--- config.mk ---
export PLATFORM = asap7
export DESIGN_NAME = pipelined_csa_adder
export DESIGN_NICKNAME = d
export VERILOG_FILES = /design/src/rtl/pipelined_csa_adder.sv
export SDC_FILE = /design/constraint.sdc
export NUM_CORES = 1
export LEC_CHECK = 0
export CAP_MARGIN = 20
export CELL_PAD_IN_SITES_DETAIL_PLACEMENT = 1
export CELL_PAD_IN_SITES_GLOBAL_PLACEMENT = 2
export CORE_ASPECT_RATIO = 1.75
export CORE_MARGIN = 1.5
export CORE_UTILIZATION = 46
export CORNER = TC
export CTS_BUF_LIST = BUFx4_ASAP7_75t_R BUFx8_ASAP7_75t_R BUFx16f_ASAP7_75t_R
export DETAILED_ROUTE_END_ITERATION = 6
export DONT_BUFFER_PORTS = 1
export PLACE_DENSITY_LB_ADDON = 0.1
export SETUP_SLACK_MARGIN = 30.0
export SYNTH_ARGS = -nofsm -noshare
export SYNTH_HDL_FRONTEND = slang
export SYNTH_SLANG_ARGS = --single-unit
--- constraint.sdc ---
# times in ps, capacitances in fF
create_clock -name clk -period 1060 [get_ports clk]
set_input_delay 106 -clock clk [delete_from_list [all_inputs] [get_ports clk]]
set_output_delay 106 -clock clk [all_outputs]
set_load 2 [all_outputs]
--- src/rtl/pipelined_csa_adder.sv ---
// Pipelined carry-select adder/subtractor with a valid/ready stream interface.
// Optional signed-overflow output is enabled by defining PCSA_OVF_EN.
module pipelined_csa_adder #(
    parameter int WIDTH  = 32,
    parameter int BLOCK  = 4,
    parameter int STAGES = 2
) (
    input  logic             clk,
    input  logic             rst,
    input  logic             in_valid,
    output logic             in_ready,
    input  logic [WIDTH-1:0] a,
    input  logic [WIDTH-1:0] b,
    input  logic             cin,
    input  logic             sub,
    output logic             out_valid,
    input  logic             out_ready,
    output logic [WIDTH-1:0] sum,
    output logic             cout
`ifdef PCSA_OVF_EN
    ,
    output logic             ovf
`endif
);

    localparam int NBLK = (BLOCK > 0) ? WIDTH / BLOCK : 1;
    localparam int BPS  = (STAGES > 0) ? NBLK / STAGES : 1;
    localparam int SW   = BPS * BLOCK;

    if (BLOCK < 1 || WIDTH % BLOCK != 0) begin : g_err_block
        $error("pipelined_csa_adder: WIDTH must be a multiple of BLOCK");
    end
    if (STAGES < 1 || NBLK % STAGES != 0) begin : g_err_stages
        $error("pipelined_csa_adder: WIDTH/BLOCK must be a multiple of STAGES");
    end

    logic              en;
    logic [WIDTH-1:0]  b_eff;
    logic              c0;
    logic [STAGES-1:0] v_r;
    logic [STAGES-1:0] c_r;
    logic [STAGES-1:0] c_nxt;

    assign b_eff     = sub ? ~b : b;
    assign c0        = sub ? ~cin : cin;
    assign out_valid = v_r[STAGES-1];
    assign en        = !out_valid || out_ready;
    assign in_ready  = en;
    assign cout      = c_r[STAGES-1];

    always_ff @(posedge clk or posedge rst) begin
        if (rst) begin
            v_r <= '0;
            c_r <= '0;
        end else if (en) begin
            v_r[0] <= in_valid;
            for (int unsigned s = 1; s < STAGES; s++) begin
                v_r[s] <= v_r[s-1];
            end
            c_r <= c_nxt;
        end
    end

`ifdef PCSA_OVF_EN
    logic ovf_nxt;
    logic ovf_r;

    always_ff @(posedge clk or posedge rst) begin
        if (rst) begin
            ovf_r <= 1'b0;
        end else if (en) begin
            ovf_r <= ovf_nxt;
        end
    end

    assign ovf = ovf_r;
`endif

    for (genvar s = 0; s < STAGES; s++) begin : g_stg
        logic [SW-1:0] op_a;
        logic [SW-1:0] op_b;
        logic          cin_s;
        logic [SW-1:0] st_sum;
        logic          st_c;
        logic [SW-1:0] sd [STAGES-s];

        // Stage s consumes its operand slice s cycles after acceptance.
        if (s == 0) begin : g_in
            assign op_a  = a[SW-1:0];
            assign op_b  = b_eff[SW-1:0];
            assign cin_s = c0;
        end else begin : g_dly
            logic [SW-1:0] ad [s];
            logic [SW-1:0] bd [s];

            always_ff @(posedge clk or posedge rst) begin
                if (rst) begin
                    for (int unsigned k = 0; k < s; k++) begin
                        ad[k] <= '0;
                        bd[k] <= '0;
                    end
                end else if (en) begin
                    ad[0] <= a[s*SW +: SW];
                    bd[0] <= b_eff[s*SW +: SW];
                    for (int unsigned k = 1; k < s; k++) begin
                        ad[k] <= ad[k-1];
                        bd[k] <= bd[k-1];
                    end
                end
            end

            assign op_a  = ad[s-1];
            assign op_b  = bd[s-1];
            assign cin_s = c_r[s-1];
        end

        always_comb begin
            logic carry;
            carry  = cin_s;
            st_sum = '0;
            for (int unsigned k = 0; k < BPS; k++) begin
                logic [BLOCK:0] s0;
                logic [BLOCK:0] s1;
                s0 = {1'b0, op_a[k*BLOCK +: BLOCK]} + {1'b0, op_b[k*BLOCK +: BLOCK]};
                s1 = {1'b0, op_a[k*BLOCK +: BLOCK]} + {1'b0, op_b[k*BLOCK +: BLOCK]}
                     + (BLOCK+1)'(1);
                {carry, st_sum[k*BLOCK +: BLOCK]} = carry ? s1 : s0;
            end
            st_c = carry;
        end

        assign c_nxt[s] = st_c;

        // Later stages finish later, so earlier slices wait STAGES-1-s cycles.
        always_ff @(posedge clk or posedge rst) begin
            if (rst) begin
                for (int unsigned k = 0; k < STAGES - s; k++) begin
                    sd[k] <= '0;
                end
            end else if (en) begin
                sd[0] <= st_sum;
                for (int unsigned k = 1; k < STAGES - s; k++) begin
                    sd[k] <= sd[k-1];
                end
            end
        end

        assign sum[s*SW +: SW] = sd[STAGES-1-s];

`ifdef PCSA_OVF_EN
        if (s == STAGES - 1) begin : g_ovf
            assign ovf_nxt = op_a[SW-1] ^ op_b[SW-1] ^ st_sum[SW-1] ^ st_c;
        end
`endif
    end

endmodule

==> impl_metrics.tcl, run 1 <==
set metrics [dict create \
    status "finished clean" \
    htreeDepth 3 \
    io_buffers 0 \
    powerDensity_nw_per_um2 4140 \
    rsz0062_at_grt "no" \
    synthFlopType "DFFASRHQNx1" \
    fin_setup_tns_ps 0 \
    drt_iter0_drc 139 \
    crit-reg2reg-capture "g_stg[1].sd[15]$_DFFE_PP0P_" \
    clkSinkCount 84 \
    tightest_slew_ps 231 \
    clockBufferDepth 2 \
    ys_ff_latch 84 \
    ios 105 \
    drt_pass1_iterations 4 \
    clkTransAtPathRegs_ps 26 \
    post-route-drc-count 0 \
    ctsResizeCount 0 \
    start_util_pct 47.0 \
    hold_class "in -> async" \
    synth_common_cells "84 x DFFASRHQNx1, 72 x INVx1, 68 x AO21x1" \
    synth-async-reset-ratio_pct 100 \
    setup_viol 0 \
    worstPathMaxFanout 71 \
    yosys.area.top_type "DFFASRHQNx1" \
    syn_avg_cell_area_um2 0.144 \
    reg2reg_from "g_stg[1].g_dly.ad[0]$_DFFE_PP0P_" \
    grtUsageTotal_pct 6.93 \
    gp_congestion 0.524 \
    dieWidth_um 12.9 \
    cts.hold.buffers_added 0 \
    synthCells 545 \
    dieArea_um2 261 \
    cts_setup_buffers 0 \
    placed_cell_area_um2 83.1 \
    clk_latency_ps 64 \
    num-nets-final 690 \
    dp_hpwl_um 1100 \
    final_cell_area_um2 84.8 \
    fillCellCount 1131 \
    critPathArrivalTime_ps 410 \
    rrSetupSlack_ps 559 \
    drive_gt1_share_pct 28.1 \
    timing.slew.headroom_pct 27.8 \
    fmax_mhz 1940 \
    core_um2 167 \
    yosysMostFrequentCell "DFFASRHQNx1" \
    yosysWarnings 1 \
    grt_overflow_total 0 \
    area_delta_synth_final_pct 7.92 \
    ys_types 37 \
    peakVddDrop_uv 1480 \
    viasPerCell 6.04 \
    drt_wl_total_um 1440 \
    n_antenna_cell 0 \
    die_y_um 20.3 \
    std_cell_rows 63 \
    start_kind "flip-flop" \
    final.min_clock_period_ps 516 \
    syn_area_um2 78.6 \
    final_antenna_net_count 0 \
    synth_top_area_share_pct 40.5 \
    first_global_vias 4641 \
    worst_setup_path_end_kind "output port" \
    vias 4422 \
    ys_top_cells_by_area "DFFASRHQNx1 41%, XOR2x2 9.8%, AO21x1 7.6%, NOR2x1 5.1%, FAx1 4.9%" \
    grt_pass1_wl_um 2310 \
    timing.final.crit_share_pct 48.7 \
    required_ps 954 \
    grt_max_degree 72 \
    root_buffer "BUFx4" \
    worstSetupPathType "reg -> out" \
    clock_skew_ps 3.95 \
    maxCapViolCount 0 \
    yosysSeqAreaShare_pct 40.5 \
    hold_violations 0 \
    p_leak_nw 48.7 \
    wl_per_cell_um 1.97 \
    r2r_cells 12 \
    cts_tree "done" \
    slew_violations 0 \
    cts-buffers-inserted 9 \
]
[report_power, final]
group,internal [mW],leakage [nW],switching [mW],total [mW]
Sequential,0.124,15.0,0.0181,0.142
Clock,0.0285,2.11,0.0300,0.0585
Combinational,0.0756,31.6,0.0754,0.151
[sequential cells by signal (all words and copies together) (netlist names)]
register,count
g_stg.g_dly.bd,16
v_r,2
g_stg.sd,32
c_r,2
g_stg.g_dly.ad,16
sum,16
[logic make-up after synthesis]
logic type / count (synthesis) / synth area share (%)
AO/OA/AOI/OAI: 116 / 15.0
XOR/XNOR: 76 / 15.6
adder cells (fa/ha/maj): 25 / 5.96
buffers and inverters: 113 / 8.01
flip-flops: 84 / 40.5
other: 1 / 0.0557
AND/OR/NAND/NOR: 130 / 14.9
[layout by cell type, fill, tap and decap left out, types with 3 or more instances in the layout]
master        n
OR3x1         4
INVx1        70
AND3x1        8
DFFASRHQNx1  84
NAND2x1      25
AO21x1       68
AND2x2       31
FAx1         19
BUFx3         3
XNOR2x1       5
OA21x2       24
BUFx4        13
XOR2x2       48
AOI21x1       6
OR2x2         8
OAI21x1       4
NOR2x1       46
XNOR2x2      21
OA211x2       5
MAJx2         5
TIEHIx1      84
[cell type report]
class	instances	area, um^2	share of cell area [%]
tie	84	3.67	4.33
timing repair buffer	3	0.262	0.309
tap	126	3.67	4.33
clock buffer	15	1.68	1.98
sequential	84	31.8	37.5
inverter	72	3.21	3.78
multi-input combinational	347	40.4	47.6
clock inverter	1	0.0729	0.0860
[worst max path at each step]
| stage | start | to | slack, ps | depth (start not counted) |
|---|---|---|---|---|
| after floorplan | sub | g_stg[0].sd[28]$_DFFE_PP0P_ | 478 | 16 |
| after global placement | a[2] | g_stg[0].sd[28]$_DFFE_PP0P_ | 512 | 15 |
| after detailed placement | a[2] | g_stg[0].sd[28]$_DFFE_PP0P_ | 504 | 15 |
| after CTS | v_r[1]$_DFFE_PP0P_ | in_ready | 533 | 4 |
| after global routing | v_r[1]$_DFFE_PP0P_ | in_ready | 512 | 4 |
| final | v_r[1]$_DFFE_PP0P_ | in_ready | 544 | 4 |
[routing by layer]
metal	vias to the layer above	GRT usage [%]	wire length (um)
M5	0	3.56	99
M1	1668	-	-
M6	0	0	0
M4	57	2.62	115
M2	2523	12.5	458
M3	174	15.0	766
M7	-	0	0
[through the flow]
stage	hold slack [ps]	cells	power [mW]	setup slack [ps]	utilization, %
finish	32.9	732	0.351	544	50.7
global route	30.2	732	0.366	512	50.7
CTS	33.5	732	0.356	533	50.7
detailed placement	57.8	716	0.297	504	49.7
global placement	57.5	716	0.295	512	49.7
floorplan	56.1	628	0.292	478	-
[worst max-delay path: stages (launching register included)]
cell and delay (ps):
DFFASRHQNx1 69, NOR2x1 15, BUFx3 48, INVx4 77
BUFx3 109
No activity file was read; power rests on OpenSTA's default activity.
==> inputs of run 2 (changes only) <==
--- a/config.mk
+++ b/config.mk
@@ -10,7 +10,7 @@
 export CELL_PAD_IN_SITES_GLOBAL_PLACEMENT = 2
 export CORE_ASPECT_RATIO = 1.75
 export CORE_MARGIN = 1.5
-export CORE_UTILIZATION = 46
+export CORE_UTILIZATION = 38
 export CORNER = TC
 export CTS_BUF_LIST = BUFx4_ASAP7_75t_R BUFx8_ASAP7_75t_R BUFx16f_ASAP7_75t_R
 export DETAILED_ROUTE_END_ITERATION = 6
==> constraint.sdc (replaced) <==
# times in ps, capacitances in fF
create_clock -name clk -period 470 [get_ports clk]
set_input_delay 47 -clock clk [delete_from_list [all_inputs] [get_ports clk]]
set_output_delay 47 -clock clk [all_outputs]
set_load 2 [all_outputs]
==> run 2 against run 1 <==
Net effect: sequential power rose by 120%; non-clock buffer count rose by 53; utilization is 7.1 points lower; die area up 17%; power is 130% higher; critical path depth rose by 10; critical endpoint is now g_stg[1].sd[14]$_DFFE_PP0P_; largest power group unchanged.
==> impl_metrics.tcl, run 2 (synthesis gave the netlist of run 1 again) <==
set metrics [dict create \
    status "finished clean" \
    rrSetupSlack_ps 40 \
    die_y_um 22.0 \
    regMostFlops "g_stg.sd" \
    drt_wl_total_um 1590 \
    drive_gt1_share_pct 33.9 \
    worst_setup_path_end_kind "flip-flop" \
    dieWidth_um 13.9 \
    slowest_stage "DFFASRHQNx1" \
    final.min_clock_period_ps 430 \
    largest_register_ffs 32 \
    cp_cell_sequence "BUFx3, NOR2x1, NOR2x1, MAJx2, FAx1, INVx1, OR4x1, OA21x2, OA31x2, OAI21x1, BUFx3, NAND2x1, XNOR2x2, AO21x1" \
    dp_hpwl_um 1210 \
    gp_congestion 0.519 \
    post-route-drc-count 0 \
    ctsResizeCount 0 \
    cpPeakStageDelay_ps 68 \
    tightest_slew_ps 201 \
    timing.final.crit_share_pct 91.5 \
    cts_tree "done" \
    htreeDepth 3 \
    clkTransAtPathRegs_ps 25 \
    slew_violations 0 \
    wl_per_cell_um 1.99 \
    viasPerCell 5.95 \
    cts-buffers-inserted 9 \
    grt_pass1_wl_um 2500 \
    first_global_vias 4829 \
    worstPathMaxFanout 4 \
    hold_class "in -> reg" \
    critPathArrivalTime_ps 477 \
    ios 105 \
    preCtsSetupSlack_ps -9.49 \
    p_leak_nw 53.4 \
    io_buffers 0 \
    start_util_pct 38.3 \
    n_antenna_cell 0 \
    num-nets-final 743 \
    fmax_mhz 2330 \
    clock_skew_ps 4.24 \
    clkSinkCount 84 \
    powerDensity_nw_per_um2 9150 \
    area_delta_synth_final_pct 13.9 \
    root_buffer "BUFx4" \
    drt_pass1_iterations 4 \
    final_cell_mix "84 x DFFASRHQNx1, 84 x TIEHIx1, 69 x INVx1, 68 x AO21x1, 48 x XOR2x2" \
    grtUsageTotal_pct 6.45 \
    dieArea_um2 305 \
    std_cell_rows 70 \
    fin_ws_ps 40.0 \
    drt_iter0_drc 106 \
    rsz0062_at_grt "yes" \
    timing.slew.headroom_pct 37.3 \
    clk_latency_ps 65 \
    final_antenna_net_count 0 \
    setup_viol 0 \
    hold_slack_ps 6.68 \
    worstSetupPathType "reg -> reg" \
    core_um2 205 \
    required_ps 517 \
    clockBufferDepth 2 \
    hold_violations 0 \
    start_kind "flip-flop" \
    maxCapViolCount 0 \
    peakVddDrop_uv 3280 \
    vias 4749 \
    grt_max_degree 65 \
    grt_overflow_total 0 \
]
==> run 2: cell count changes in the layout (fill, tap and decap cells not counted), moves of 2 or more <==
cell / previous run / this run
BUFx8: 2 / 4
BUFx2: 0 / 36
BUFx3: 3 / 19
BUFx4: 13 / 10
==> run 2: final cells by class <==
type | instances | area [um^2]
fill | 1255 | 116
clock inverter | 1 | 0.0583
timing repair buffer | 56 | 4.43
tap | 140 | 4.08
clock buffer | 14 | 1.72
tie | 84 | 3.67
multi-input combinational | 347 | 40.5
inverter | 72 | 3.24
sequential | 84 | 31.8
==> run 2: final timing paths <==
path                       cells past startpoint                              from                                to
max                                           14  g_stg[1].g_dly.bd[1]$_DFFE_PP0P_       g_stg[1].sd[14]$_DFFE_PP0P_
min                                            2                             b[24]  g_stg[1].g_dly.bd[8]$_DFFE_PP0P_
max reg2reg                                   14  g_stg[1].g_dly.bd[1]$_DFFE_PP0P_       g_stg[1].sd[14]$_DFFE_PP0P_
min reg2reg                                    1                v_r[0]$_DFFE_PP0P_                v_r[1]$_DFFE_PP0P_
max in group asynchronous                      3                               rst  g_stg[1].g_dly.bd[0]$_DFFE_PP0P_
min in group asynchronous                      2                               rst        g_stg[1].sd[0]$_DFFE_PP0P_
==> run 2: worst max-delay path, delay by kind of cell (launching register included) <==
kind / cells / cell delay [ps]
AO/OA/AOI/OAI: 4 / 93
XOR/XNOR: 1 / 28
adder cells (fa/ha/maj): 2 / 81
buffers and inverters: 3 / 66
flip-flops: 1 / 68
AND/OR/NAND/NOR: 4 / 76
==> run 2: routing by layer <==
| layer | track usage (%) | routed length (um) | up-vias |
|---|---|---|---|
| M1 | - | - | 1773 |
| M2 | 11.8 | 525 | 2706 |
| M3 | 13.9 | 838 | 196 |
| M4 | 2.54 | 129 | 72 |
| M5 | 3.15 | 98 | 2 |
| M6 | 0 | 0 | 0 |
| M7 | 0 | 0 | - |
==> run 2: through the flow <==
step	utilization [%]	instances	power [mW]	TNS, ps	cell area (um^2)
CTS	43.5	796	0.829	0	89.3
detailed placement	41.2	741	0.680	-18.7	84.6
finish	43.6	798	0.819	0	89.5
global route	43.6	798	0.855	0	89.5
global placement	41.2	741	0.676	0	84.6
floorplan	-	628	0.660	-75.5	82.7
==> run 2: repair_timing <==
item | CTS | global route
endpoints found under the setup margin | 6 | 5
setup buffers | 4 | 2
hold buffers | 36 | 0
pin swaps | 2 | 2
cloned | 0 | 0
hold endpoints to repair | 39 | 0
==> run 2: report_power, final <==
| part | leakage (nW) | switching [mW] | internal [mW] | total [mW] |
|---|---|---|---|---|
| registers | 15.0 | 0.0378 | 0.279 | 0.317 |
| logic | 36.2 | 0.179 | 0.188 | 0.367 |
| clock network | 2.20 | 0.0689 | 0.0670 | 0.136 |
==> inputs of run 3 (changes only) <==
--- a/config.mk
+++ b/config.mk
@@ -5,10 +5,9 @@
 export SDC_FILE = /design/constraint.sdc
 export NUM_CORES = 1
 export LEC_CHECK = 0
-export CAP_MARGIN = 20
+export CAP_MARGIN = 40
 export CELL_PAD_IN_SITES_DETAIL_PLACEMENT = 1
 export CELL_PAD_IN_SITES_GLOBAL_PLACEMENT = 2
-export CORE_ASPECT_RATIO = 1.75
 export CORE_MARGIN = 1.5
 export CORE_UTILIZATION = 38
 export CORNER = TC
==> run 3 against run 2 <==
Net effect: flip-flop and latch count unchanged; final area about the same; die area fell by 1.1%; count of clock-buffer cells in the layout fell by 3; non-clock buffer count rose by 10; sequential share of layout area about the same; hold slack got worse by 1.3 ps; via count is 1.1% lower; first-iteration DRC count decreased by 10%; largest cell class unchanged.
==> impl_metrics.tcl, run 3 (synthesis gave the netlist of run 1 again) <==
set metrics [dict create \
    grt_pass1_wl_um 2350 \
    n_antenna_cell 0 \
    start_util_pct 39.0 \
    ios 105 \
    status "finished clean" \
    grt_max_degree 59 \
    timing.final.crit_share_pct 92.2 \
    timing.slew.headroom_pct 38.1 \
    drt_pass1_iterations 4 \
    slew_violations 0 \
    dieArea_um2 302 \
    root_buffer "BUFx4" \
    area_delta_synth_final_pct 13.8 \
    cpPeakStageDelay_ps 70 \
    die_y_um 17.4 \
    setup_viol 0 \
    worst_setup_path_end_kind "flip-flop" \
    viasPerCell 6.09 \
    fmax_mhz 2310 \
    maxCapViolCount 0 \
    dieWidth_um 17.4 \
    cts_tree "done" \
    drt_wl_total_um 1490 \
    rsz0062_at_grt "yes" \
    final_cell_area_um2 89.4 \
    critPathTopFamily "compound AO/OA/AOI/OAI gates" \
    core_um2 202 \
    first_global_vias 4723 \
    cp_cell_sequence "BUFx3, NOR2x1, NOR2x1, MAJx2, FAx1, INVx1, OR4x1, OA21x2, OA31x2, OAI21x1, BUFx3, NAND2x1, XNOR2x2, AO21x1" \
    tightest_slew_ps 198 \
    start_kind "flip-flop" \
    final_antenna_net_count 0 \
    num-nets-final 753 \
    placed_cell_area_um2 83.9 \
    path_buf_inv 3 \
    p_leak_nw 54.5 \
    peakVddDrop_uv 1740 \
    regMostFlops "g_stg.sd" \
    hold_class "in -> reg" \
    critPathArrivalTime_ps 481 \
    drive_gt1_share_pct 34.9 \
    std_cell_rows 52 \
    io_buffers 0 \
    cts-buffers-inserted 9 \
    clkSinkCount 84 \
    largest_register_ffs 32 \
    clkTransAtPathRegs_ps 27 \
    wl_per_cell_um 1.93 \
    hold-path-cell-count 2 \
    hold_slack_ps 5.41 \
    post-route-drc-count 0 \
    dp_hpwl_um 1110 \
    final.min_clock_period_ps 433 \
    hold_violations 0 \
    htreeDepth 3 \
    grtUsageTotal_pct 6.09 \
    final_cell_mix "84 x DFFASRHQNx1, 84 x TIEHIx1, 69 x INVx1, 68 x AO21x1, 48 x XOR2x2" \
    power_mw 0.808 \
    powerDensity_nw_per_um2 9040 \
    required_ps 518 \
    drt_iter0_drc 95 \
    gp_congestion 0.561 \
    worstSetupPathType "reg -> reg" \
    clock_skew_ps 4.79 \
    clockBufferDepth 2 \
    vias 4699 \
    slowest_stage "DFFASRHQNx1" \
    path_depth 14 \
    clk_latency_ps 65 \
    worstPathMaxFanout 4 \
    r2r_cells 14 \
    grt_overflow_total 0 \
]
-- run 3: cell types whose count changed in the layout (fill, tap and decap cells not counted) --
| cell | before | now |
|---|---|---|
| AND3x2 | 1 | 0 |
| BUFx8 | 4 | 1 |
| BUFx24 | 0 | 1 |
| INVx3 | 1 | 2 |
| AND3x4 | 0 | 1 |
| BUFx3 | 19 | 22 |
| INVx4 | 1 | 3 |
| BUFx2 | 36 | 42 |
-- run 3: area by class of cell --
type	instances	area [um^2]
fillers	1280	112
multi-input cells	347	40.6
flip-flops and latches	84	31.8
well taps	104	3.03
clock inverters	4	0.306
clock buffers	11	1.20
repair buffers	66	5.57
inverters	72	3.24
tie cells	84	3.67
-- run 3: report_power, final --
| part | leakage, nW | switching, mW | internal (mW) |
|---|---|---|---|
| combinational | 37.8 | 0.179 | 0.191 |
| clock | 1.76 | 0.0730 | 0.0488 |
| sequential | 15.0 | 0.0375 | 0.279 |
-- run 3: stage by stage --
step	TNS, ps	instances	utilization (%)	setup slack (ps)
after floorplan	-75.5	628	-	-21.0
after global routing	0	772	44.3	18.2
after detailed placement	-13.8	705	41.6	-6.01
after CTS	0	762	43.9	35.3
after global placement	0	704	41.4	3.99
final	0	772	44.3	36.9
-- run 3: routing by layer --
metal  wire length, um  up-vias  GRT usage [%]
M1                   -     1793              -
M6                   0        0              0
M5                  87        0           2.55
M7                   0        -              0
M2                 562     2647           12.9
M3                 698      184           11.5
M4                 139       75           3.08
-- run 3: worst paths after layout --
kind | end | slack [ps] | startpoint
max in group asynchronous | g_stg[0].sd[23]$_DFFE_PP0P_ | 358 | rst
max | g_stg[1].sd[14]$_DFFE_PP0P_ | 37 | g_stg[1].g_dly.bd[1]$_DFFE_PP0P_
min reg2reg | v_r[1]$_DFFE_PP0P_ | 58 | v_r[0]$_DFFE_PP0P_
min in group asynchronous | g_stg[0].sd[25]$_DFFE_PP0P_ | 19 | rst
max reg2reg | g_stg[1].sd[14]$_DFFE_PP0P_ | 37 | g_stg[1].g_dly.bd[1]$_DFFE_PP0P_
min | g_stg[1].g_dly.bd[12]$_DFFE_PP0P_ | 5 | b[28]
-- run 3: timing repair --
| action | in CTS | in global routing |
|---|---|---|
| endpoints found under the hold margin | 39 | 6 |
| hold buffers | 36 | 6 |
| setup endpoints to repair | 7 | 5 |
| gates cloned | 0 | 0 |
| resized for setup | 0 | 1 |
| setup buffers | 6 | 4 |
| pin swaps | 2 | 1 |
